The PDK used here is ASAP7 with modified .lib files: the timing, capacitance and power values were changed, while the .lef, .gds and wire RC files are unchanged. All results below are for the modified .lib, and differ from what the original PDK gives.

### config.mk
export PLATFORM = asap7
export DESIGN_NAME = op_encode_issue
export DESIGN_NICKNAME = d
export VERILOG_FILES = /design/src/rtl/op_enc_pkg.sv /design/src/rtl/op_encode_issue_fifo.sv /design/src/rtl/op_encode_issue.sv
export SDC_FILE = /design/constraint.sdc
export NUM_CORES = 1
export LEC_CHECK = 0
export BUFFER_PORTS_ARGS = -buffer_cell BUFx2_ASAP7_75t_R
export CORE_UTILIZATION = 65
export CORNER = WC
export DETAILED_ROUTE_END_ITERATION = 10
export GPL_ROUTABILITY_DRIVEN = 0
export PLACE_DENSITY = 0.9
export RECOVER_POWER = 100
export SYNTH_ARGS = -nofsm -noshare
export SYNTH_HDL_FRONTEND = slang
export SYNTH_HIERARCHICAL = 1
export SYNTH_MINIMUM_KEEP_SIZE = 0
export SYNTH_SLANG_ARGS = --single-unit
export WC_NLDM_LIB_FILES = /design/modified/asap7sc7p5t_AO_RVT_SS_nldm_211120.lib /design/modified/asap7sc7p5t_INVBUF_RVT_SS_nldm_220122.lib /design/modified/asap7sc7p5t_OA_RVT_SS_nldm_211120.lib /design/modified/asap7sc7p5t_SIMPLE_RVT_SS_nldm_211120.lib /design/modified/asap7sc7p5t_SEQ_RVT_SS_nldm_220123.lib
### constraint.sdc
# times in ps, capacitances in fF
create_clock -name clk -period 600 [get_ports clk]
set_clock_uncertainty 5 [all_clocks]
set_input_delay 30 -clock clk [delete_from_list [all_inputs] [get_ports clk]]
set_output_delay 30 -clock clk [all_outputs]
set_load 5 [all_outputs]
### src/rtl/op_enc_pkg.sv
// Shared encoding between the issue buffer and the control-unit decoder:
// ALU-op codes, 4-bit opcodes and the encode function mapping one to the other.
package op_enc_pkg;

  localparam int OPC_W   = 4;
  localparam int ALUOP_W = 2;

  localparam logic [ALUOP_W-1:0] ALU_ADD = 2'b00;
  localparam logic [ALUOP_W-1:0] ALU_SUB = 2'b01;
  localparam logic [ALUOP_W-1:0] ALU_AND = 2'b10;
  localparam logic [ALUOP_W-1:0] ALU_NOP = 2'b11;

  localparam logic [OPC_W-1:0] OPC_ADD = 4'b0001;
  localparam logic [OPC_W-1:0] OPC_SUB = 4'b0011;
  localparam logic [OPC_W-1:0] OPC_AND = 4'b0100;
  // Falls into the decoder's default arm: no register write, no memory access.
  localparam logic [OPC_W-1:0] OPC_NOP = 4'b0000;

  function automatic logic [OPC_W-1:0] encode_op(input logic [ALUOP_W-1:0] alu_op);
    logic [OPC_W-1:0] opc;
    opc = OPC_NOP;
    unique case (alu_op)
      ALU_ADD: opc = OPC_ADD;
      ALU_SUB: opc = OPC_SUB;
      ALU_AND: opc = OPC_AND;
      default: opc = OPC_NOP;
    endcase
    return opc;
  endfunction

endpackage

### src/rtl/op_encode_issue_fifo.sv
// Synchronous first-word-fall-through FIFO with occupancy count; flush clears
// the pointers and count, and storage is reset so the head reads zero when empty.
module op_sync_fifo #(
  parameter int WIDTH = 13,
  parameter int DEPTH = 4,
  localparam int PW = $clog2(DEPTH),
  localparam int CW = $clog2(DEPTH + 1)
) (
  input  logic             i_clk,
  input  logic             i_rst_n,
  input  logic             i_flush,
  input  logic             i_push,
  input  logic             i_pop,
  input  logic [WIDTH-1:0] i_wdata,
  output logic [WIDTH-1:0] o_rdata,
  output logic [CW-1:0]    o_count,
  output logic             o_full,
  output logic             o_empty
);

  logic [WIDTH-1:0] r_mem [DEPTH];
  logic [PW-1:0]    r_wr_ptr;
  logic [PW-1:0]    r_rd_ptr;
  logic [CW-1:0]    r_count;

  logic w_full;
  logic w_empty;
  logic w_push;
  logic w_pop;

  assign w_full  = (r_count == CW'(DEPTH));
  assign w_empty = (r_count == '0);

  // Full never accepts a push, even alongside a pop; flush overrides both.
  assign w_push = i_push && !w_full  && !i_flush;
  assign w_pop  = i_pop  && !w_empty && !i_flush;

  always_ff @(posedge i_clk or negedge i_rst_n) begin
    if (!i_rst_n) begin
      for (int i = 0; i < DEPTH; i++) begin
        r_mem[i] <= '0;
      end
    end else if (w_push) begin
      r_mem[r_wr_ptr] <= i_wdata;
    end
  end

  always_ff @(posedge i_clk or negedge i_rst_n) begin
    if (!i_rst_n) begin
      r_wr_ptr <= '0;
      r_rd_ptr <= '0;
      r_count  <= '0;
    end else if (i_flush) begin
      r_wr_ptr <= '0;
      r_rd_ptr <= '0;
      r_count  <= '0;
    end else begin
      if (w_push) begin
        r_wr_ptr <= r_wr_ptr + PW'(1);
      end
      if (w_pop) begin
        r_rd_ptr <= r_rd_ptr + PW'(1);
      end
      unique case ({w_push, w_pop})
        2'b10:   r_count <= r_count + CW'(1);
        2'b01:   r_count <= r_count - CW'(1);
        default: r_count <= r_count;
      endcase
    end
  end

  assign o_rdata = r_mem[r_rd_ptr];
  assign o_count = r_count;
  assign o_full  = w_full;
  assign o_empty = w_empty;

endmodule

### src/rtl/op_encode_issue.sv
// Encodes ALU-op requests into control-unit opcodes and buffers them for issue.
// Define OP_ENC_DROP_NOP_EN to accept NOP requests without enqueuing them.
module op_encode_issue
  import op_enc_pkg::*;
#(
  parameter int DEPTH = 4,
  parameter int RA_W  = 3
) (
  input  logic                       clk,
  input  logic                       rst_n,
  input  logic                       flush,
  input  logic                       req_valid,
  output logic                       req_ready,
  input  logic [ALUOP_W-1:0]         req_op,
  input  logic [RA_W-1:0]            req_rd,
  input  logic [RA_W-1:0]            req_rs1,
  input  logic [RA_W-1:0]            req_rs2,
  output logic                       iss_valid,
  input  logic                       iss_ready,
  output logic [OPC_W-1:0]           iss_opcode,
  output logic [RA_W-1:0]            iss_rd,
  output logic [RA_W-1:0]            iss_rs1,
  output logic [RA_W-1:0]            iss_rs2,
  output logic [$clog2(DEPTH+1)-1:0] count
);

  localparam int WORD_W = OPC_W + 3 * RA_W;
  localparam int CW     = $clog2(DEPTH + 1);

  logic [OPC_W-1:0]  w_opcode;
  logic [WORD_W-1:0] w_wdata;
  logic [WORD_W-1:0] w_rdata;
  logic [CW-1:0]     w_count;
  logic              w_full;
  logic              w_empty;
  logic              w_store;
  logic              w_push;
  logic              w_pop;

  // Opcode is fixed at push time; storage never sees the raw ALU op.
  assign w_opcode = encode_op(req_op);
  assign w_wdata  = {w_opcode, req_rd, req_rs1, req_rs2};

`ifdef OP_ENC_DROP_NOP_EN
  assign w_store = (req_op != ALU_NOP);
`else
  assign w_store = 1'b1;
`endif

  assign req_ready = !w_full;
  assign iss_valid = !w_empty;
  assign w_push    = req_valid && req_ready && w_store;
  assign w_pop     = iss_valid && iss_ready;

  op_sync_fifo #(
    .WIDTH (WORD_W),
    .DEPTH (DEPTH)
  ) u_fifo (
    .i_clk   (clk),
    .i_rst_n (rst_n),
    .i_flush (flush),
    .i_push  (w_push),
    .i_pop   (w_pop),
    .i_wdata (w_wdata),
    .o_rdata (w_rdata),
    .o_count (w_count),
    .o_full  (w_full),
    .o_empty (w_empty)
  );

  assign {iss_opcode, iss_rd, iss_rs1, iss_rs2} = w_rdata;
  assign count = w_count;

endmodule

### asap7_excerpts/config.mk
# Excerpt of asap7/config.mk
# A value set with ?= is a default, which the design's own settings replace.
export DONT_USE_CELLS          = *x1p*_ASAP7* *xp*_ASAP7*
export DONT_USE_CELLS          += SDF* ICG*
export IO_PLACER_H             ?= M4
export IO_PLACER_V             ?= M5
export PLACE_DENSITY ?= 0.60
export MIN_ROUTING_LAYER       ?= M2
export MIN_CLK_ROUTING_LAYER   ?= M4
export MAX_ROUTING_LAYER       ?= M7
### asap7_excerpts/tech.lef
# Excerpt of asap7/lef/asap7_tech_1x_201209.lef
LAYER M1
  TYPE ROUTING ;
  DIRECTION VERTICAL ;
  PITCH 0.036 ;
  WIDTH 0.018 ;
END M1
LAYER M2
  TYPE ROUTING ;
  DIRECTION HORIZONTAL ;
  WIDTH 0.018 ;
  PITCH 0.045 0.036 ;
END M2
LAYER M3
  TYPE ROUTING ;
  DIRECTION VERTICAL ;
  PITCH 0.036 ;
  WIDTH 0.018 ;
END M3
LAYER M4
  TYPE ROUTING ;
  DIRECTION HORIZONTAL ;
  PITCH 0.048 ;
  WIDTH 0.024 ;
END M4
LAYER M5
  TYPE ROUTING ;
  DIRECTION VERTICAL ;
  PITCH 0.048 ;
  WIDTH 0.024 ;
END M5
LAYER M6
  TYPE ROUTING ;
  DIRECTION HORIZONTAL ;
  PITCH 0.064 ;
  WIDTH 0.032 ;
END M6
LAYER M7
  TYPE ROUTING ;
  DIRECTION VERTICAL ;
  PITCH 0.064 ;
  WIDTH 0.032 ;
  TYPE ROUTING ;
  DIRECTION VERTICAL ;
END M7
# Excerpt of asap7/lef/asap7sc7p5t_28_R_1x_220121a.lef
SITE asap7sc7p5t
  CLASS CORE ;
  SIZE 0.054 BY 0.270 ;
END asap7sc7p5t
### asap7_excerpts/setRC.tcl
# Excerpt of asap7/setRC.tcl
# kohm/um and fF/um, for estimates until the routed wires are extracted.
set_layer_rc -layer M2 -resistance 4.62311E-02 -capacitance 1.84542E-01
set_layer_rc -layer M3 -resistance 3.63251E-02 -capacitance 1.53955E-01
set_layer_rc -layer M4 -resistance 2.03083E-02 -capacitance 1.89434E-01
set_layer_rc -layer M5 -resistance 1.93005E-02 -capacitance 1.71593E-01
set_layer_rc -layer M6 -resistance 1.18619E-02 -capacitance 1.76146E-01
set_layer_rc -layer M7 -resistance 1.25311E-02 -capacitance 1.47030E-01
set_wire_rc -signal -resistance 3.23151E-02 -capacitance 1.73323E-01
set_wire_rc -clock -resistance 5.13971E-02 -capacitance 1.44549E-01
### asap7_excerpts/modified/cells.lib
/* modified .lib: these are not the original PDK's values */
/* Excerpt of the modified library that the flow read. It holds, for a selection of cell families,
   the type with the most instances after synthesis (run 1). Some cells of the worst setup path
   after layout (run 1) are included. Some of that path's arcs have their delay table, with only the
   index points near the path's slews and loads. Of an arc's conditions, only those that set its
   delay on the path are kept. The other tables are samples, cut to their first index points. All
   files have the units and conditions of the first. Everything else is left out. */
/* /design/modified/asap7sc7p5t_AO_RVT_SS_nldm_211120.lib (modified) */
library (asap7sc7p5t_AO_RVT_SS_nldm_211120) {
  delay_model : table_lookup;
  capacitive_load_unit (1,ff);
  leakage_power_unit : "1pW";
  time_unit : "1ps";
  voltage_unit : "1V";
  nom_voltage : 0.63;
  lu_table_template (delay_template_7x7_x1) {
    variable_1 : input_net_transition;
    variable_2 : total_output_net_capacitance;
  }
  power_lut_template (power_template_7x7_x1) {
    variable_1 : input_transition_time;
    variable_2 : total_output_net_capacitance;
  }
  cell (AO21x1_ASAP7_75t_R) {
    area : 0.08748;
    leakage_power () {
      value : 2026.37;
    }
    pin (Y) {
      direction : output;
      function : "(A1 * A2) + (B)";
      timing () {
        related_pin : "A2";
        timing_sense : positive_unate;
        timing_type : combinational;
        cell_fall (delay_template_7x7_x1) {
          index_1 ("5, 10, 20");
          index_2 ("0.72, 1.44");
          values ( \
            "22.0833, 25.6034", \
            "22.9563, 26.4873", \
            "25.1801, 28.7028" \
          );
        }
      }
      timing () {
        related_pin : "B";
        timing_sense : positive_unate;
        timing_type : combinational;
        when : "(!A1 * A2)";
        cell_fall (delay_template_7x7_x1) {
          index_1 ("10, 20, 40");
          index_2 ("0.72, 1.44");
          values ( \
            "25.0685, 28.6271", \
            "26.8735, 30.441", \
            "30.4977, 34.067" \
          );
        }
      }
      internal_power () {
        related_pin : "B";
        when : "(!A1 * !A2)";
        rise_power (power_template_7x7_x1) {
          index_1 ("5, 10");
          index_2 ("0.72, 1.44");
          values ( \
            "0.127979, 0.132178", \
            "0.124272, 0.128633" \
          );
        }
      }
    }
    pin (A1) {
      direction : input;
      capacitance : 0.663713;
    }
    pin (A2) {
      direction : input;
      capacitance : 0.681445;
    }
    pin (B) {
      direction : input;
      capacitance : 0.682592;
    }
  }
}
/* /design/modified/asap7sc7p5t_INVBUF_RVT_SS_nldm_220122.lib (modified) */
library (asap7sc7p5t_INVBUF_RVT_SS_nldm_211120) {
  lu_table_template (delay_template_7x7_x1) {
    variable_1 : input_net_transition;
    variable_2 : total_output_net_capacitance;
  }
  cell (BUFx2_ASAP7_75t_R) {
    area : 0.0729;
    leakage_power () {
      value : 2942;
    }
    pin (Y) {
      direction : output;
      function : "A";
      timing () {
        related_pin : "A";
        timing_sense : positive_unate;
        timing_type : combinational;
        cell_fall (delay_template_7x7_x1) {
          index_1 ("10, 20, 40");
          index_2 ("1.44, 2.88, 5.76, 11.52");
          values ( \
            "18.4856, 21.4039, 26.3877, 35.5078", \
            "20.7638, 23.6924, 28.6695, 37.8058", \
            "25.1932, 28.1267, 33.084, 42.1255" \
          );
        }
      }
    }
    pin (A) {
      direction : input;
      capacitance : 0.63819;
    }
  }
  cell (INVx1_ASAP7_75t_R) {
    area : 0.04374;
    leakage_power () {
      value : 940.52;
    }
    pin (Y) {
      direction : output;
      function : "!A";
      timing () {
        related_pin : "A";
        timing_sense : negative_unate;
        timing_type : combinational;
        cell_rise (delay_template_7x7_x1) {
          index_1 ("5, 10, 20");
          index_2 ("0.72, 1.44");
          values ( \
            "6.95522, 10.2363", \
            "8.19385, 11.4976", \
            "10.647, 14.0202" \
          );
        }
      }
    }
    pin (A) {
      direction : input;
      capacitance : 0.596129;
    }
  }
}
/* /design/modified/asap7sc7p5t_OA_RVT_SS_nldm_211120.lib (modified) */
library (asap7sc7p5t_OA_RVT_SS_nldm_211120) {
  lu_table_template (delay_template_7x7_x1) {
    variable_1 : input_net_transition;
    variable_2 : total_output_net_capacitance;
  }
  cell (OA211x2_ASAP7_75t_R) {
    area : 0.11664;
    leakage_power () {
      value : 2110.04;
    }
    pin (Y) {
      direction : output;
      function : "(A1 * B * C) + (A2 * B * C)";
      timing () {
        related_pin : "A1";
        timing_sense : positive_unate;
        timing_type : combinational;
        cell_rise (delay_template_7x7_x1) {
          index_1 ("5, 10, 20");
          index_2 ("1.44, 2.88");
          values ( \
            "21.5653, 25.2843", \
            "22.3562, 26.066", \
            "24.0441, 27.7648" \
          );
        }
      }
    }
    pin (A1) {
      direction : input;
      capacitance : 0.438942;
    }
    pin (A2) {
      direction : input;
      capacitance : 0.466961;
    }
    pin (B) {
      direction : input;
      capacitance : 0.353994;
    }
    pin (C) {
      direction : input;
      capacitance : 0.363901;
    }
  }
}
/* /design/modified/asap7sc7p5t_SIMPLE_RVT_SS_nldm_211120.lib (modified) */
library (asap7sc7p5t_SIMPLE_RVT_SS_nldm_211120) {
  lu_table_template (delay_template_7x7_x1) {
    variable_1 : input_net_transition;
    variable_2 : total_output_net_capacitance;
  }
  power_lut_template (power_template_7x7_x1) {
    variable_1 : input_transition_time;
    variable_2 : total_output_net_capacitance;
  }
  cell (AND4x1_ASAP7_75t_R) {
    area : 0.10206;
    leakage_power () {
      value : 2227.27;
    }
    pin (Y) {
      direction : output;
      function : "(A * B * C * D)";
      timing () {
        related_pin : "A";
        timing_sense : positive_unate;
        timing_type : combinational;
        cell_rise (delay_template_7x7_x1) {
          index_1 ("5, 10");
          index_2 ("0.72, 1.44");
          values ( \
            "22.726, 26.5044", \
            "23.3283, 27.0932" \
          );
        }
      }
      internal_power () {
        related_pin : "D";
        rise_power (power_template_7x7_x1) {
          index_1 ("5, 10");
          index_2 ("0.72, 1.44");
          values ( \
            "0.108146, 0.111139", \
            "0.105707, 0.108418" \
          );
        }
      }
    }
    pin (A) {
      direction : input;
      capacitance : 0.575183;
    }
    pin (B) {
      direction : input;
      capacitance : 0.531379;
    }
    pin (C) {
      direction : input;
      capacitance : 0.527601;
    }
    pin (D) {
      direction : input;
      capacitance : 0.54754;
    }
  }
  cell (NAND2x1_ASAP7_75t_R) {
    area : 0.08748;
    leakage_power () {
      value : 2050;
    }
    pin (Y) {
      direction : output;
      function : "(!A) + (!B)";
      timing () {
        related_pin : "A";
        timing_sense : negative_unate;
        timing_type : combinational;
        cell_rise (delay_template_7x7_x1) {
          index_1 ("5, 10");
          index_2 ("0.72, 1.44, 2.88");
          values ( \
            "8.45387, 11.1345, 16.3827", \
            "9.38246, 12.0861, 17.3561" \
          );
        }
      }
    }
    pin (A) {
      direction : input;
      capacitance : 1.27636;
    }
    pin (B) {
      direction : input;
      capacitance : 1.27573;
    }
  }
  cell (NOR2x1_ASAP7_75t_R) {
    area : 0.08748;
    leakage_power () {
      value : 2137;
    }
    pin (Y) {
      direction : output;
      function : "(!A * !B)";
      timing () {
        related_pin : "B";
        timing_sense : negative_unate;
        timing_type : combinational;
        cell_fall (delay_template_7x7_x1) {
          index_1 ("80, 160");
          index_2 ("0.72, 1.44");
          values ( \
            "23.4309, 29.5854", \
            "32.2885, 40.6834" \
          );
        }
      }
    }
    pin (A) {
      direction : input;
      capacitance : 1.10944;
    }
    pin (B) {
      direction : input;
      capacitance : 1.12767;
    }
  }
  cell (OR4x1_ASAP7_75t_R) {
    area : 0.10206;
    leakage_power () {
      value : 1229.21;
    }
    pin (Y) {
      direction : output;
      function : "(A) + (B) + (C) + (D)";
      timing () {
        related_pin : "A";
        timing_sense : positive_unate;
        timing_type : combinational;
        cell_rise (delay_template_7x7_x1) {
          index_1 ("5, 10");
          index_2 ("0.72, 1.44");
          values ( \
            "13.5332, 16.959", \
            "14.8488, 18.2752" \
          );
        }
      }
    }
    pin (A) {
      direction : input;
      capacitance : 0.770043;
    }
    pin (B) {
      direction : input;
      capacitance : 0.708733;
    }
    pin (C) {
      direction : input;
      capacitance : 0.703136;
    }
    pin (D) {
      direction : input;
      capacitance : 0.729675;
    }
  }
  cell (TIEHIx1_ASAP7_75t_R) {
    area : 0.04374;
    leakage_power () {
      value : 2.14419;
    }
    pin (H) {
      direction : output;
      function : "1";
    }
  }
  cell (XNOR2x2_ASAP7_75t_R) {
    area : 0.16038;
    leakage_power () {
      value : 3837.55;
    }
    pin (Y) {
      direction : output;
      function : "(A * B) + (!A * !B)";
      timing () {
        related_pin : "A";
        timing_sense : positive_unate;
        timing_type : combinational;
        when : "B";
        cell_rise (delay_template_7x7_x1) {
          index_1 ("5, 10, 20");
          index_2 ("1.44, 2.88");
          values ( \
            "24.4917, 29.0116", \
            "25.5081, 30.0297", \
            "27.5114, 32.0247" \
          );
        }
      }
    }
    pin (A) {
      direction : input;
      capacitance : 0.929257;
    }
    pin (B) {
      direction : input;
      capacitance : 0.884555;
    }
  }
}
/* /design/modified/asap7sc7p5t_SEQ_RVT_SS_nldm_220123.lib (modified) */
library (asap7sc7p5t_SEQ_RVT_SS_nldm_220123) {
  lu_table_template (delay_template_7x7) {
    variable_1 : input_net_transition;
    variable_2 : total_output_net_capacitance;
  }
  power_lut_template (passive_power_template_7x1) {
    variable_1 : input_transition_time;
  }
  cell (DFFASRHQNx1_ASAP7_75t_R) {
    area : 0.37908;
    leakage_power () {
      value : 4124.52;
    }
    pin (QN) {
      direction : output;
      function : "IQN";
      timing () {
        related_pin : "CLK";
        timing_sense : non_unate;
        timing_type : rising_edge;
        cell_rise (delay_template_7x7) {
          index_1 ("10, 20, 40");
          index_2 ("23.04, 46.08");
          values ( \
            "163.965, 267.457", \
            "166.573, 270.07", \
            "171.525, 274.712" \
          );
        }
      }
    }
    pin (CLK) {
      direction : input;
      capacitance : 0.429642;
      internal_power () {
        when : "(!D * !RESETN * !SETN * !QN)";
        rise_power (passive_power_template_7x1) {
          index_1 ("5, 10");
          values ( \
            "0.377837, 0.375039" \
          );
        }
      }
    }
    pin (D) {
      direction : input;
      capacitance : 0.522533;
    }
    pin (RESETN) {
      direction : input;
      capacitance : 0.696985;
    }
    pin (SETN) {
      direction : input;
      capacitance : 1.01615;
    }
    ff (IQN,IQNN) {
      clear : "!SETN";
      clocked_on : "CLK";
      next_state : "!D";
      preset : "!RESETN";
    }
  }
}
# results with the modified .lib
# --- Word-level counts from Yosys, hierarchy flattened ---
# Cells that the tools add are included.
word_totals:
  reg_bits: 59
  inputBits: 16
  output_inout_bits: 18
  wordCells: 49
op_classes:
  n_addsub: 4
  order_cmp: 3
  eq_ne: 5
  mux: 13
  bitwise: 2
  n_reduce_logical: 15
op_table:
  columns: ["operator", "count"]
  rows:
  - ["bitwise mux 52 bit", 1]
  - ["2-to-1 mux 13 bit", 3]
  - ["binary-select mux 13 bit (select 2 bit)", 1]
  - ["demux 13 bit (select 2 bit)", 1]
  - ["one-hot mux 3 bit (3 select lines)", 1]
  - ["2-to-1 mux 2 bit", 4]
  - ["logical AND 1 bit", 7]
  - ["greater-or-equal comparator 3 bit, second input constant", 2]
  - ["NOT 2 -> 3 bit", 2]
  - ["one-hot mux 3 bit (2 select lines)", 1]
  - ["adder 2 x 1 -> 2 bit, second input constant", 2]
  - ["equality test 2 x 1 -> 1 bit, second input constant", 2]
  - ["equality test 2 bit, second input constant", 2]
  - ["nonzero test 2 bit", 2]
  - ["adder 3 x 1 -> 3 bit, second input constant", 1]
  - ["equality test 3 bit, second input constant", 1]
  - ["logical NOT 1 bit", 3]
  - ["logical NOT 3 bit", 1]
  - ["less-than comparator 3 x 1 -> 1 bit, second input constant", 1]
  - ["2-to-1 mux 3 bit", 1]
  - ["nonzero test 3 bit", 1]
  - ["subtractor 3 x 1 -> 3 bit, second input constant", 1]
  - ["logical NOT 2 bit", 1]

# --- Logic depth before layout (Yosys ltp) ---
# Gate-level depths: netlist (run 1).
depth:
  word_depth: 8
  mapped_depth: 10
  ltp_nobuf: 8

# --- Modules after synthesis ---
# The synthesis (run 1) kept the hierarchy.
modules_own_cells:
  columns: ["mod", "instances", "cells_per_inst", "area_per_inst_um2", "seq_area_each_um2"]
  rows:
  - ["op_sync_fifo", 1, 358, 48.187, 22.366]
  - ["op_encode_issue", 1, 8, 0.860, 0.000]

# --- Worst setup path after synthesis (run 1) ---
# Ideal clock, no wire load.
synth_path:
  kind: "reg-to-reg"
  start: "register u_fifo.r_count[2] (netlist: u_fifo/o_count[2])"
  end: "register u_fifo/r_mem[15] (netlist bit)"
  setup_ps: 23.1
  t_arrival_ps: 287.6
  t_required_ps: 571.9
  setup_slack_ps: 284.3
  stages_incl_launch_ff: 11
  path_buffers: 2
  synth_period_minus_slack_ps: 315.7
  cell_sequence: "DFFASRHQNx1 -> BUFx5 -> INVx3 -> AND2x2 -> INVx3 -> AND2x4 -> INVx1 -> AO211x2 -> OR3x1 -> BUFx6f -> AO21x2"
synth_via:
  elab_chain_cells: 5
synth_lines:
  columns: ["element", "line", "source"]
  rows:
  - ["from (decl)", "op_encode_issue_fifo.sv:24", "logic [CW-1:0] r_count;"]
  - ["from (signal assigned)", "op_encode_issue_fifo.sv:65", "2'b10: r_count <= r_count + CW'(1);"]
  - ["from (signal assigned)", "op_encode_issue_fifo.sv:66", "2'b01: r_count <= r_count - CW'(1);"]
  - ["from (signal assigned)", "op_encode_issue_fifo.sv:67", "default: r_count <= r_count;"]
  - ["equality test 3 bit", "op_encode_issue_fifo.sv:31", "assign w_full = (r_count == CW'(DEPTH));"]
  - ["named net w_full", "op_encode_issue.sv:34", "logic w_full;"]
  - ["logical NOT 1 bit", "op_encode_issue.sv:50", "assign req_ready = !w_full;"]
  - ["named net req_ready", "op_encode_issue.sv:13", "output logic req_ready,"]
  - ["logical AND 1 bit", "op_encode_issue.sv:52", "assign w_push = req_valid && req_ready && w_store;"]
  - ["named net w_push", "op_encode_issue.sv:37", "logic w_push;"]
  - ["logical AND 1 bit (2 in a row)", "op_encode_issue_fifo.sv:35", "assign w_push = i_push && !w_full && !i_flush;"]
  - ["to (signal, indexed assignment)", "op_encode_issue_fifo.sv:44", "r_mem[r_wr_ptr] <= i_wdata;"]
  - ["to (decl)", "op_encode_issue_fifo.sv:21", "logic [WIDTH-1:0] r_mem [DEPTH];"]
# The timed path passes the listed nets, and every way through them passes these cells.
# A chain may end at the register's enable or synchronous reset.

# --- Final worst setup path (run 1) ---
layout_path:
  start: "register u_fifo.r_rd_ptr[0]"
  end: "output iss_opcode[1]"
layout_via:
  elab_chain_cells: 4
layout_lines:
  columns: ["element", "line", "source"]
  rows:
  - ["from (decl)", "op_encode_issue_fifo.sv:23", "logic [PW-1:0] r_rd_ptr;"]
  - ["from (signal assigned)", "op_encode_issue_fifo.sv:62", "r_rd_ptr <= r_rd_ptr + PW'(1);"]
  - ["NOT 2 -> 3 bit (not written as such)", "op_encode_issue_fifo.sv:72", "assign o_rdata = r_mem[r_rd_ptr];"]
  - ["binary-select mux 13 bit (select 2 bit)", "op_encode_issue_fifo.sv:72", null]
  - ["2-to-1 mux 13 bit (not written as such) (2 in a row)", "op_encode_issue_fifo.sv:72", null]
  - ["to (decl)", "op_encode_issue.sv:20", "output logic [OPC_W-1:0] iss_opcode,"]
# Every way passes these cells. The select of a mux whose other input is x is not followed.

# --- The excerpt's cells in the synthesized netlist (run 1) ---
synth_cell_usage:
  columns: ["lib_cell", "count", "total_area_um2"]
  rows:
  - ["INVx1", 60, 2.624]
  - ["DFFASRHQNx1", 59, 22.366]
  - ["AND4x1", 39, 3.980]
  - ["AO21x1", 38, 3.324]
  - ["BUFx2", 25, 1.822]
  - ["OA211x2", 15, 1.750]
  - ["NAND2x1", 15, 1.312]
  - ["NOR2x1", 14, 1.225]
  - ["OR4x1", 13, 1.327]
  - ["XNOR2x2", 3, 0.481]
  - ["TIEHIx1", 1, 0.044]
  - ["types not in the excerpt (16)", 84, 8.792]
  - ["total", 366, 49.047]

# --- Cell delays on the worst setup path of the routed design (run 1) ---
# With extracted wires. A load is pins plus wire; the timer also models wire resistance, so a delay can differ from the table's value at that load.
layout_launch:
  kind: "reg-to-output"
  launch_clk_at_ps: 57.5
layout_arcs:
  columns: ["lib_cell", "arc", "edge_in_out", "input_wire_delay_ps", "input_transition_ps", "fanout", "output_load_fF", "arc_delay_ps"]
  rows:
  - ["DFFASRHQNx1", "CLK -> QN", "rise -> rise", 0.0, 28.6, 23, 24.02, 168.6]
  - ["BUFx2", "A -> Y", "rise -> rise", 1.0, 263.2, 26, 25.56, 93.4]
  - ["NOR2x1", "B -> Y", "rise -> fall", 6.4, 129.0, 1, 0.92, 30.9]
  - ["AO21x1", "B -> Y", "fall -> fall", 0.1, 31.0, 1, 0.79, 29.2]
  - ["AO21x1", "A2 -> Y", "fall -> fall", 0.1, 13.9, 1, 0.75, 24.0]
  - ["BUFx2", "A -> Y", "fall -> fall", 0.1, 14.0, 1, 5.13, 25.9]
layout_path_end:
  t_arrival_ps: 437.5
  t_required_ps: 565.0
  setup_slack_ps: 127.5

# results with the modified .lib
==> impl_metrics.toml, run 1 <==
[logic_synthesis]
synth_seq_cells = 59
synthTopCellsByArea = "DFFASRHQNx1, AND4x1, AO21x1, AO21x2, INVx1"
async_flop_share_pct = 100
yosys_warnings = 33
seq_area_frac_synth_pct = 45.6
yosysUniqueCellTypes = 27
synthDominantCellAreaShare_pct = 45.6
syn_area_per_cell_um2 = 0.134
synthCells = 366
synthTopCellsByCount = "INVx1, DFFASRHQNx1, AND4x1"
yosysTopAreaCell = "DFFASRHQNx1"
synth_area_um2 = 49.0
synth_flop_cell = "DFFASRHQNx1"
synth.most_common_cell = "INVx1"

[sta]
min_period_ps = 473
fin_tns_setup_ps = 0
finalWorstSetupSlack_ps = 127
worst_pin_slew_ps = 265
hold_viol_final = 0
holdWs_ps = 3.97
setup-violations-final = 0
fmax_ghz = 2.12
drv_slew = 0
rsz0062_at_grt = "no"
maxSlewHeadroom_pct = 17.3
fin_crit_sh_pct = 78.8

[placed_design]
dp.cells = 495
dp_hpwl_um = 609
io_buffers = 33
placed_area_um2 = 53.6
pre_cts_ws_ps = 195

[clock_network]
path_clk_slew_ps = 29
cts_tree = "built"
cts_root_buffer = "BUFx2"
clk_path_buf_depth = 2
cts_resized = 0
clk_latency_ps = 58
numCtsBuffers = 9
h-tree-depth = 3
clkSinkCount = 59

[power_and_ir_drop]
power_leakage_nw = 685
switching_share_pct = 24.4
seq_power_share_pct = 51.2
p_switching_mw = 0.104
p_clk_share_pct = 18.8
powerDensity_nw_per_um2 = 7710
power.internal_mw = 0.322
ir_drop_mv = 2.14
comb_power_share_pct = 30.0
p_total_mw = 0.427

[worst_setup_path]
cp_slowest_cell = "DFFASRHQNx1"
crit_path_end_kind = "primary output"
crit_chain = "BUFx2, NOR2x1, AO21x1, AO21x1, BUFx2"
crit_path_start_kind = "flop"
path_class = "flop to primary output"
critical_path_buf_inv_count = 2
critPathMaxFanout = 26
cp.required_ps = 565
arrival_ps = 438
r2r_slack_ps = 180
critPathTopFamily = "flip-flops"
critical-path-max-stage-delay_ps = 169

[global_routing]
grt_overflow = 0
grt_pass1_wl_mm = 1.56
grt_pass1_vias = 3323
grt_max_degree = 60
grt_usage_pct = 10.8

[finish]
nets = 468
area_growth_syn_to_layout_pct = 13.1
fin_util_pct = 76.7
fin_area_um2 = 55.4
drive_above_1_share_pct = 29.8
antenna_cells = 0
instances_no_fill = 519

[floorplan]
dieWidth_um = 10.7
die_h_um = 10.7
core_um2 = 72.3
start_util_pct = 67.8
die_area_um2 = 114
ios = 34
placementRows = 31

[routing]
routedWlPerCell_um = 1.83
vias = 3660
drc = 0
drt_pass1_iterations = 4
detailedRoute.firstIterationViolations = 119
drtAntennaViolNets = 0
routed_wl_um = 950
viasPerCell = 7.05

[min_path]
hold_class = "primary input to flop"

[status]
outcome = "complete, no violations"

[flow_run]
cap_viol_max_count = 0
[registers in the layout, summed over array words and instances, names as in the netlist]
| signal | flops |
|---|---|
| u_fifo/o_count | 3 |
| u_fifo/r_mem | 52 |
| u_fifo/r_wr_ptr | 2 |
| u_fifo/r_rd_ptr | 2 |
[layer usage]
metal / track usage [%] / wire length, µm / up-vias
M1: - / - / 1350
M2: 24.0 / 293 / 1944
M3: 23.1 / 506 / 331
M4: 2.88 / 133 / 35
M5: 2.55 / 17 / 0
M6: 0 / 0 / 0
M7: 0 / 0 / -
[power groups by stage]
stage / sequential [mW] / clock [mW] / combinational [mW]
6_report: 0.219 / 0.0803 / 0.128
5_1_grt: 0.220 / 0.0832 / 0.133
4_1_cts: 0.219 / 0.0799 / 0.127
3_5_place_dp: 0.222 / 0 / 0.126
3_3_place_gp: 0.222 / 0 / 0.124
2_1_floorplan: 0.219 / 0 / 0.111
[tightest hold or removal path, delay by kind of cell]
family          cells  cell delay, ps
buf+inv             1              19
simple gates        1              14
compound gates      1              22
[cell type report]
| class | count | area [µm²] |
|---|---|---|
| sequential | 59 | 22.4 |
| tap | 62 | 1.81 |
| tie | 63 | 2.76 |
| timing repair buffer | 45 | 3.28 |
| clock buffer | 15 | 1.33 |
| fill | 378 | 16.9 |
| multi-input combinational | 210 | 20.9 |
| clock inverter | 1 | 0.0729 |
| inverter | 64 | 2.90 |
[cell families (layout without fill, tap and decap cells)]
group	after synthesis	in the layout	synth area share, %
simple gates	106	106	21.0
compound gates	101	101	20.8
flops	59	59	45.6
other cells	2	63	0.178
buf+inv	95	125	11.4
xor+xnor	3	3	0.981
[layout by cell type (no fill, tap or decap), types with 2 or more instances in the layout]
| cell type | n |
|---|---|
| AO21x1 | 38 |
| NAND2x1 | 15 |
| BUFx4f | 5 |
| INVx1 | 61 |
| TIEHIx1 | 59 |
| AND2x2 | 6 |
| OR3x1 | 7 |
| BUFx2 | 54 |
| AND3x1 | 8 |
| TIELOx1 | 4 |
| NOR2x1 | 14 |
| INVx3 | 3 |
| AND4x1 | 39 |
| OAI21x1 | 2 |
| DFFASRHQNx1 | 59 |
| OA21x2 | 13 |
| OR4x1 | 13 |
| XNOR2x2 | 3 |
| AO21x2 | 30 |
| OA211x2 | 15 |
| AND2x4 | 3 |
[worst paths after layout]
path	cells after the start	end	start
max	5	iss_opcode[1]	u_fifo/r_rd_ptr[0]
min	3	u_fifo/r_mem[46]	req_rd[1]
max reg2reg	8	u_fifo/r_mem[34]	u_fifo/o_count[1]
min reg2reg	2	u_fifo/r_mem[2]	u_fifo/r_mem[2]
max in group asynchronous	1	u_fifo/r_mem[25]	rst_n
min in group asynchronous	1	u_fifo/o_count[2]	rst_n
[what timing repair did]
item | CTS | global route
endpoints found under the hold margin | 5 | 6
hold buffers | 5 | 3
setup buffers | 0 | 0
Power figures use the tool's default switching activity.
==> run 2: changes to the inputs <==
--- a/config.mk
+++ b/config.mk
@@ -5,12 +5,13 @@
 export SDC_FILE = /design/constraint.sdc
 export NUM_CORES = 1
 export LEC_CHECK = 0
+export ABC_AREA = 1
 export BUFFER_PORTS_ARGS = -buffer_cell BUFx2_ASAP7_75t_R
-export CORE_UTILIZATION = 65
+export CORE_UTILIZATION = 54
 export CORNER = WC
 export DETAILED_ROUTE_END_ITERATION = 10
 export GPL_ROUTABILITY_DRIVEN = 0
-export PLACE_DENSITY = 0.9
+export PLACE_DENSITY = 0.8
 export RECOVER_POWER = 100
 export SYNTH_ARGS = -nofsm -noshare
 export SYNTH_HDL_FRONTEND = slang
==> constraint.sdc (replaced) <==
# times in ps, capacitances in fF
create_clock -name clk -period 390 [get_ports clk]
set_clock_uncertainty 5 [all_clocks]
set_input_delay 19.5 -clock clk [delete_from_list [all_inputs] [get_ports clk]]
set_output_delay 19.5 -clock clk [all_outputs]
set_load 5 [all_outputs]
# results with the modified .lib
==> impl_metrics.toml, run 2 <==
[finish]
seq_area_um2 = 22.4
antenna_cells = 0
nets = 442
drive_above_1_share_pct = 36.2
area_growth_syn_to_layout_pct = 16.7
final_cell_mix = "BUFx2, NAND2x1, DFFASRHQNx1, TIEHIx1"
largest_reg_flops = 52
instances_no_fill = 497
nFillCells = 470
mostFrequentLayoutCell = "BUFx2"
regMostFlops = "u_fifo/r_mem"
multi_input_area_um2 = 19.9
fin_util_pct = 66.0

[flow_run]
cap_viol_max_count = 0

[clock_network]
clk_latency_ps = 58
cts_root_buffer = "BUFx2"
clk_path_buf_depth = 2
clkSinkCount = 59
cts_resized = 0
cts_tree = "built"
path_clk_slew_ps = 28
numCtsBuffers = 9
h-tree-depth = 3

[power_and_ir_drop]
powerDensity_nw_per_um2 = 19400
ir_drop_mv = 4.81
power_leakage_nw = 633
p_total_mw = 1.05

[worst_setup_path]
critPathTopFamily = "simple AND/OR/NAND/NOR gates"
cp_slowest_cell = "DFFASRHQNx1"
arrival_ps = 396
path_class = "flop to flop"
critical-path-max-stage-delay_ps = 75
cp.required_ps = 420
r2r_cells = 9
crit_path_start_kind = "flop"
crit_chain = "INVx1, AND3x1, INVx4, AND2x2, AND2x4, OAI21x1, NOR2x2, NAND2x2, OA21x2"
critPathMaxFanout = 26
path_depth = 9
crit_path_end_kind = "flop"
critical_path_buf_inv_count = 2

[sta]
setup-violations-final = 0
drv_slew = 0
rsz0062_at_grt = "no"
maxSlewHeadroom_pct = 16.7
fin_crit_sh_pct = 93.8
worst_pin_slew_ps = 267
min_period_ps = 366
hold_viol_final = 0
fmax_ghz = 2.73
fin_tns_setup_ps = 0

[logic_synthesis]
synth.most_common_cell = "NAND2x1"
seq_area_frac_synth_pct = 48.3
syn_area_per_cell_um2 = 0.149
yosysTopAreaCell = "DFFASRHQNx1"
synthCells = 310
synth_seq_cells = 59
synth_area_um2 = 46.3
synthTopCellsByArea = "DFFASRHQNx1, NAND2x1, OA21x2, AO21x1, BUFx12f"
synthDominantCellAreaShare_pct = 48.3
synthTopCellsByCount = "NAND2x1, DFFASRHQNx1, AO21x1, OA21x2, INVx1"
yosys_warnings = 33
synth_flop_cell = "DFFASRHQNx1"
yosysUniqueCellTypes = 25
async_flop_share_pct = 100

[routing]
drtAntennaViolNets = 0
drt_pass1_iterations = 2
routed_wl_um = 797
routedWlPerCell_um = 1.60
vias = 3196
detailedRoute.firstIterationViolations = 44
drc = 0
viasPerCell = 6.43

[placed_design]
io_buffers = 33
dp.cells = 458
dp_hpwl_um = 508

[floorplan]
placementRows = 33
die_h_um = 11.3
start_util_pct = 56.6
core_um2 = 81.8
ios = 34
dieWidth_um = 11.3
die_area_um2 = 127

[status]
outcome = "complete, no violations"

[global_routing]
grt_overflow = 0
grt_usage_pct = 8.26
grt_pass1_wl_mm = 1.35
grt_max_degree = 60
grt_pass1_vias = 2953

[min_path]
hold_class = "primary input to flop"
min_path_cells = 6
run 2: cell types whose count changed after synthesis, sizes merged, moves of 4 or more:
cell | before | now
NAND2 | 15 | 72
AND3 | 8 | 3
AND4 | 39 | 0
OA21 | 13 | 56
OR3 | 7 | 3
OA211 | 15 | 1
INV | 64 | 16
BUF | 31 | 22
OAI21 | 2 | 6
OR4 | 13 | 0
NOR2 | 15 | 3
AO21 | 68 | 56
run 2: layout make-up:
type                            instances  share of cell area [%]
Tap cell                               66                    3.56
Clock buffer                           14                    2.13
Timing Repair Buffer                   66                    8.91
Multi-Input combinational cell        211                    36.9
Tie cell                               63                    5.10
Clock inverter                          2                   0.297
Inverter                               16                    1.65
Sequential cell                        59                    41.4
run 2: metrics by stage:
| stage | cell area (µm²) | hold WS [ps] | setup slack, ps |
|---|---|---|---|
| 2_1_floorplan | 48.9 | -5.27 | 52.3 |
| 4_1_cts | 54.1 | 0.345 | 42.7 |
| 6_report | 54.0 | 2.73 | 24.3 |
| 3_5_place_dp | 51.1 | 38.3 | 49.6 |
| 3_3_place_gp | 51.1 | 37.9 | 54.4 |
| 5_1_grt | 54.0 | 0.133 | 16.2 |
run 2: kinds of logic (layout without fill, tap and decap cells):
logic type / count (synthesis) / count (layout) / share of synthesized area [%]
AO/OA/AOI/OAI: 120 / 120 / 25.0
flip-flops: 59 / 59 / 48.3
XOR/XNOR: 1 / 1 / 0.347
buffers and inverters: 38 / 98 / 8.13
other: 2 / 63 / 0.189
AND/OR/NAND/NOR: 90 / 90 / 18.1
run 2: metal layers:
layer / wire (µm) / track usage (%)
M2: 297 / 19.0
M3: 397 / 16.5
M4: 81 / 2.74
M5: 21 / 2.25
M6: 0 / 0
M7: 0 / 0
run 2: repair_timing:
| action | in CTS | in global routing |
|---|---|---|
| setup buffers | 0 | 0 |
| hold buffers | 23 | 0 |
| hold endpoints to repair | 52 | 0 |
run 2: worst register-to-register path, stage delays in order, from the launching register on:
cell and delay [ps]:
DFFASRHQNx1 75, INVx1 39, AND3x1 41, INVx4 10
AND2x2 17, AND2x4 16, OAI21x1 17, NOR2x2 32
NAND2x2 54, OA21x2 39
run 2: power breakdown:
group	internal [mW]	leakage, nW	switching (mW)	total, mW
logic	0.260	439	0.188	0.449
registers	0.425	165	0.0554	0.481
clock network	0.0643	29.0	0.0511	0.115
total	0.750	633	0.295	1.05
run 2: final timing paths:
check,startpoint,slack (ps),endpoint
max in group asynchronous,rst_n,310,u_fifo/r_mem[26]
max reg2reg,u_fifo/o_count[2],24,u_fifo/r_mem[14]
min,flush,3,u_fifo/o_count[2]
max,u_fifo/o_count[2],24,u_fifo/r_mem[14]
min reg2reg,u_fifo/r_mem[50],60,u_fifo/r_mem[50]
min in group asynchronous,rst_n,9,u_fifo/r_mem[28]
==> run 3: changes to the inputs <==
--- a/config.mk
+++ b/config.mk
@@ -6,7 +6,8 @@
 export NUM_CORES = 1
 export LEC_CHECK = 0
 export ABC_AREA = 1
-export BUFFER_PORTS_ARGS = -buffer_cell BUFx2_ASAP7_75t_R
+export BUFFER_PORTS_ARGS = -buffer_cell BUFx3_ASAP7_75t_R
+export CORE_ASPECT_RATIO = 1.1
 export CORE_UTILIZATION = 54
 export CORNER = WC
 export DETAILED_ROUTE_END_ITERATION = 10
# results with the modified .lib
==> impl_metrics.toml, run 3 (synthesized netlist as in run 2, its figures left out) <==
[clock_network]
h-tree-depth = 3
cts_root_buffer = "BUFx2"
numCtsBuffers = 9
clkSinkCount = 59
clk_path_buf_depth = 2
path_clk_slew_ps = 33
cts_tree = "built"
clk_latency_ps = 59

[power_and_ir_drop]
p_total_mw = 1.04
ir_drop_mv = 4.59
power_leakage_nw = 653
powerDensity_nw_per_um2 = 19000

[worst_setup_path]
critPathMaxFanout = 26
critical_path_buf_inv_count = 2
path_depth = 9
crit_path_end = "u_fifo/r_mem[15]"
critPathTopFamily = "simple AND/OR/NAND/NOR gates"
r2r_slack_ps = 23
regToRegStartpoint = "u_fifo/o_count[2]"
crit_chain = "INVx1, AND3x1, INVx4, AND2x2, AND2x4, OAI21x1, NOR2x2, NAND2x2, OA21x2"
r2r_cells = 9
path_class = "flop to flop"
crit_path_start_kind = "flop"
cp.required_ps = 420
worstSetupStartpoint = "u_fifo/o_count[2]"
worstReg2RegEnd = "u_fifo/r_mem[15]"
critical-path-max-stage-delay_ps = 75
cp_slowest_cell = "DFFASRHQNx1"
arrival_ps = 397
crit_path_end_kind = "flop"

[sta]
rsz0062_at_grt = "no"
fin_crit_sh_pct = 94.1
worst_pin_slew_ps = 250
fmax_ghz = 2.73
fin_tns_setup_ps = 0
maxSlewHeadroom_pct = 21.9
setup-violations-final = 0
drv_slew = 0
finalWorstSetupSlack_ps = 23.1
hold_viol_final = 0
min_period_ps = 367

[routing]
routedWlPerCell_um = 1.59
routed_wl_um = 809
dr_wl_m3_um = 405
viasPerCell = 6.24
wl_m4_um = 73
drt-m2-wl_um = 301
drc = 0
vias = 3175
detailedRoute.firstIterationViolations = 129
drtAntennaViolNets = 0
drt_pass1_iterations = 2

[floorplan]
ios = 34
die_area_um2 = 127
dieWidth_um = 10.8
die_h_um = 11.7
core_um2 = 82.7
start_util_pct = 56.0
placementRows = 35

[placed_design]
io_buffers = 33
pre_cts_ws_ps = 50.8
placed_area_um2 = 51.7
dp_hpwl_um = 513

[global_routing]
grt_pass1_wl_mm = 1.36
grt_overflow = 0
grt_pass1_vias = 2994
grt_max_degree = 60
grt_usage_pct = 8.43

[finish]
area_growth_syn_to_layout_pct = 18.5
drive_above_1_share_pct = 37.1
final_cell_mix = "NAND2x1, BUFx2, DFFASRHQNx1, TIEHIx1"
mostFrequentLayoutCell = "NAND2x1"
regMostFlops = "u_fifo/r_mem"
fin_area_um2 = 54.9
nets = 450
largest_reg_flops = 52
antenna_cells = 0

[flow_run]
cap_viol_max_count = 0

[min_path]
hold_class = "primary input to flop"

[status]
outcome = "complete, no violations"
## run 3: cell count changes in the layout (fill, tap and decap cells not counted)
cell	delta
BUFx3	+15
INVx3	+1
BUFx4f	-1
INVx1	+1
BUFx2	-8
## run 3: layout make-up
| type | instances | area, µm² |
|---|---|---|
| clock inverters | 4 | 0.277 |
| fillers | 461 | 27.8 |
| flip-flops and latches | 59 | 22.4 |
| repair buffers | 74 | 5.63 |
| multi-input cells | 211 | 19.9 |
| tie cells | 63 | 2.76 |
| clock buffers | 12 | 0.948 |
| well taps | 70 | 2.04 |
| inverters | 16 | 0.889 |
## run 3: per-stage QoR
stage / hold slack, ps / utilization, % / cells
4_1_cts: 1.55 / 66.3 / 503
3_3_place_gp: 35.4 / 62.6 / 461
3_5_place_dp: 35.5 / 62.6 / 461
6_report: 3.16 / 66.3 / 509
5_1_grt: 0.809 / 66.3 / 509
2_1_floorplan: -5.27 / - / 371
## run 3: timing repair
action | in CTS | in global routing
setup buffers | 0 | 0
gates resized for setup | 0 | 0
hold buffers | 26 | 6
hold endpoints to repair | 112 | 18
## run 3: where the power goes
part	leakage [nW]	switching, mW	internal (mW)	total [mW]
logic	463	0.188	0.264	0.452
registers	165	0.0580	0.425	0.483
clock network	25.8	0.0527	0.0548	0.108
## run 3: worst min-delay path by stage
stage | cells after the start | start | end | slack (ps)
final | 5 | req_op[0] | u_fifo/r_mem[24] | 3
after detailed placement | 4 | flush | u_fifo/o_count[2] | 36
after floorplan | 0 | rst_n | u_fifo/o_count[0] | -5
after global placement | 4 | flush | u_fifo/o_count[2] | 35
after global routing | 5 | req_op[0] | u_fifo/r_mem[24] | 0.8
after CTS | 5 | req_op[1] | u_fifo/r_mem[22] | 2
## run 3: tightest hold or removal path: cells and delay by family
family	cells	cell delay, ps
buffers and inverters	3	31
AND/OR/NAND/NOR	1	18
AO/OA/AOI/OAI	1	20
## run 3: layer usage
layer | vias up | global-route usage [%] | part of all wire [%]
M1 | 1206 | - | -
M2 | 1750 | 18.8 | 37
M3 | 188 | 16.9 | 50
M4 | 31 | 2.40 | 9.0
M5 | 0 | 3.26 | 3.6
M6 | 0 | 0 | 0
M7 | - | 0 | 0
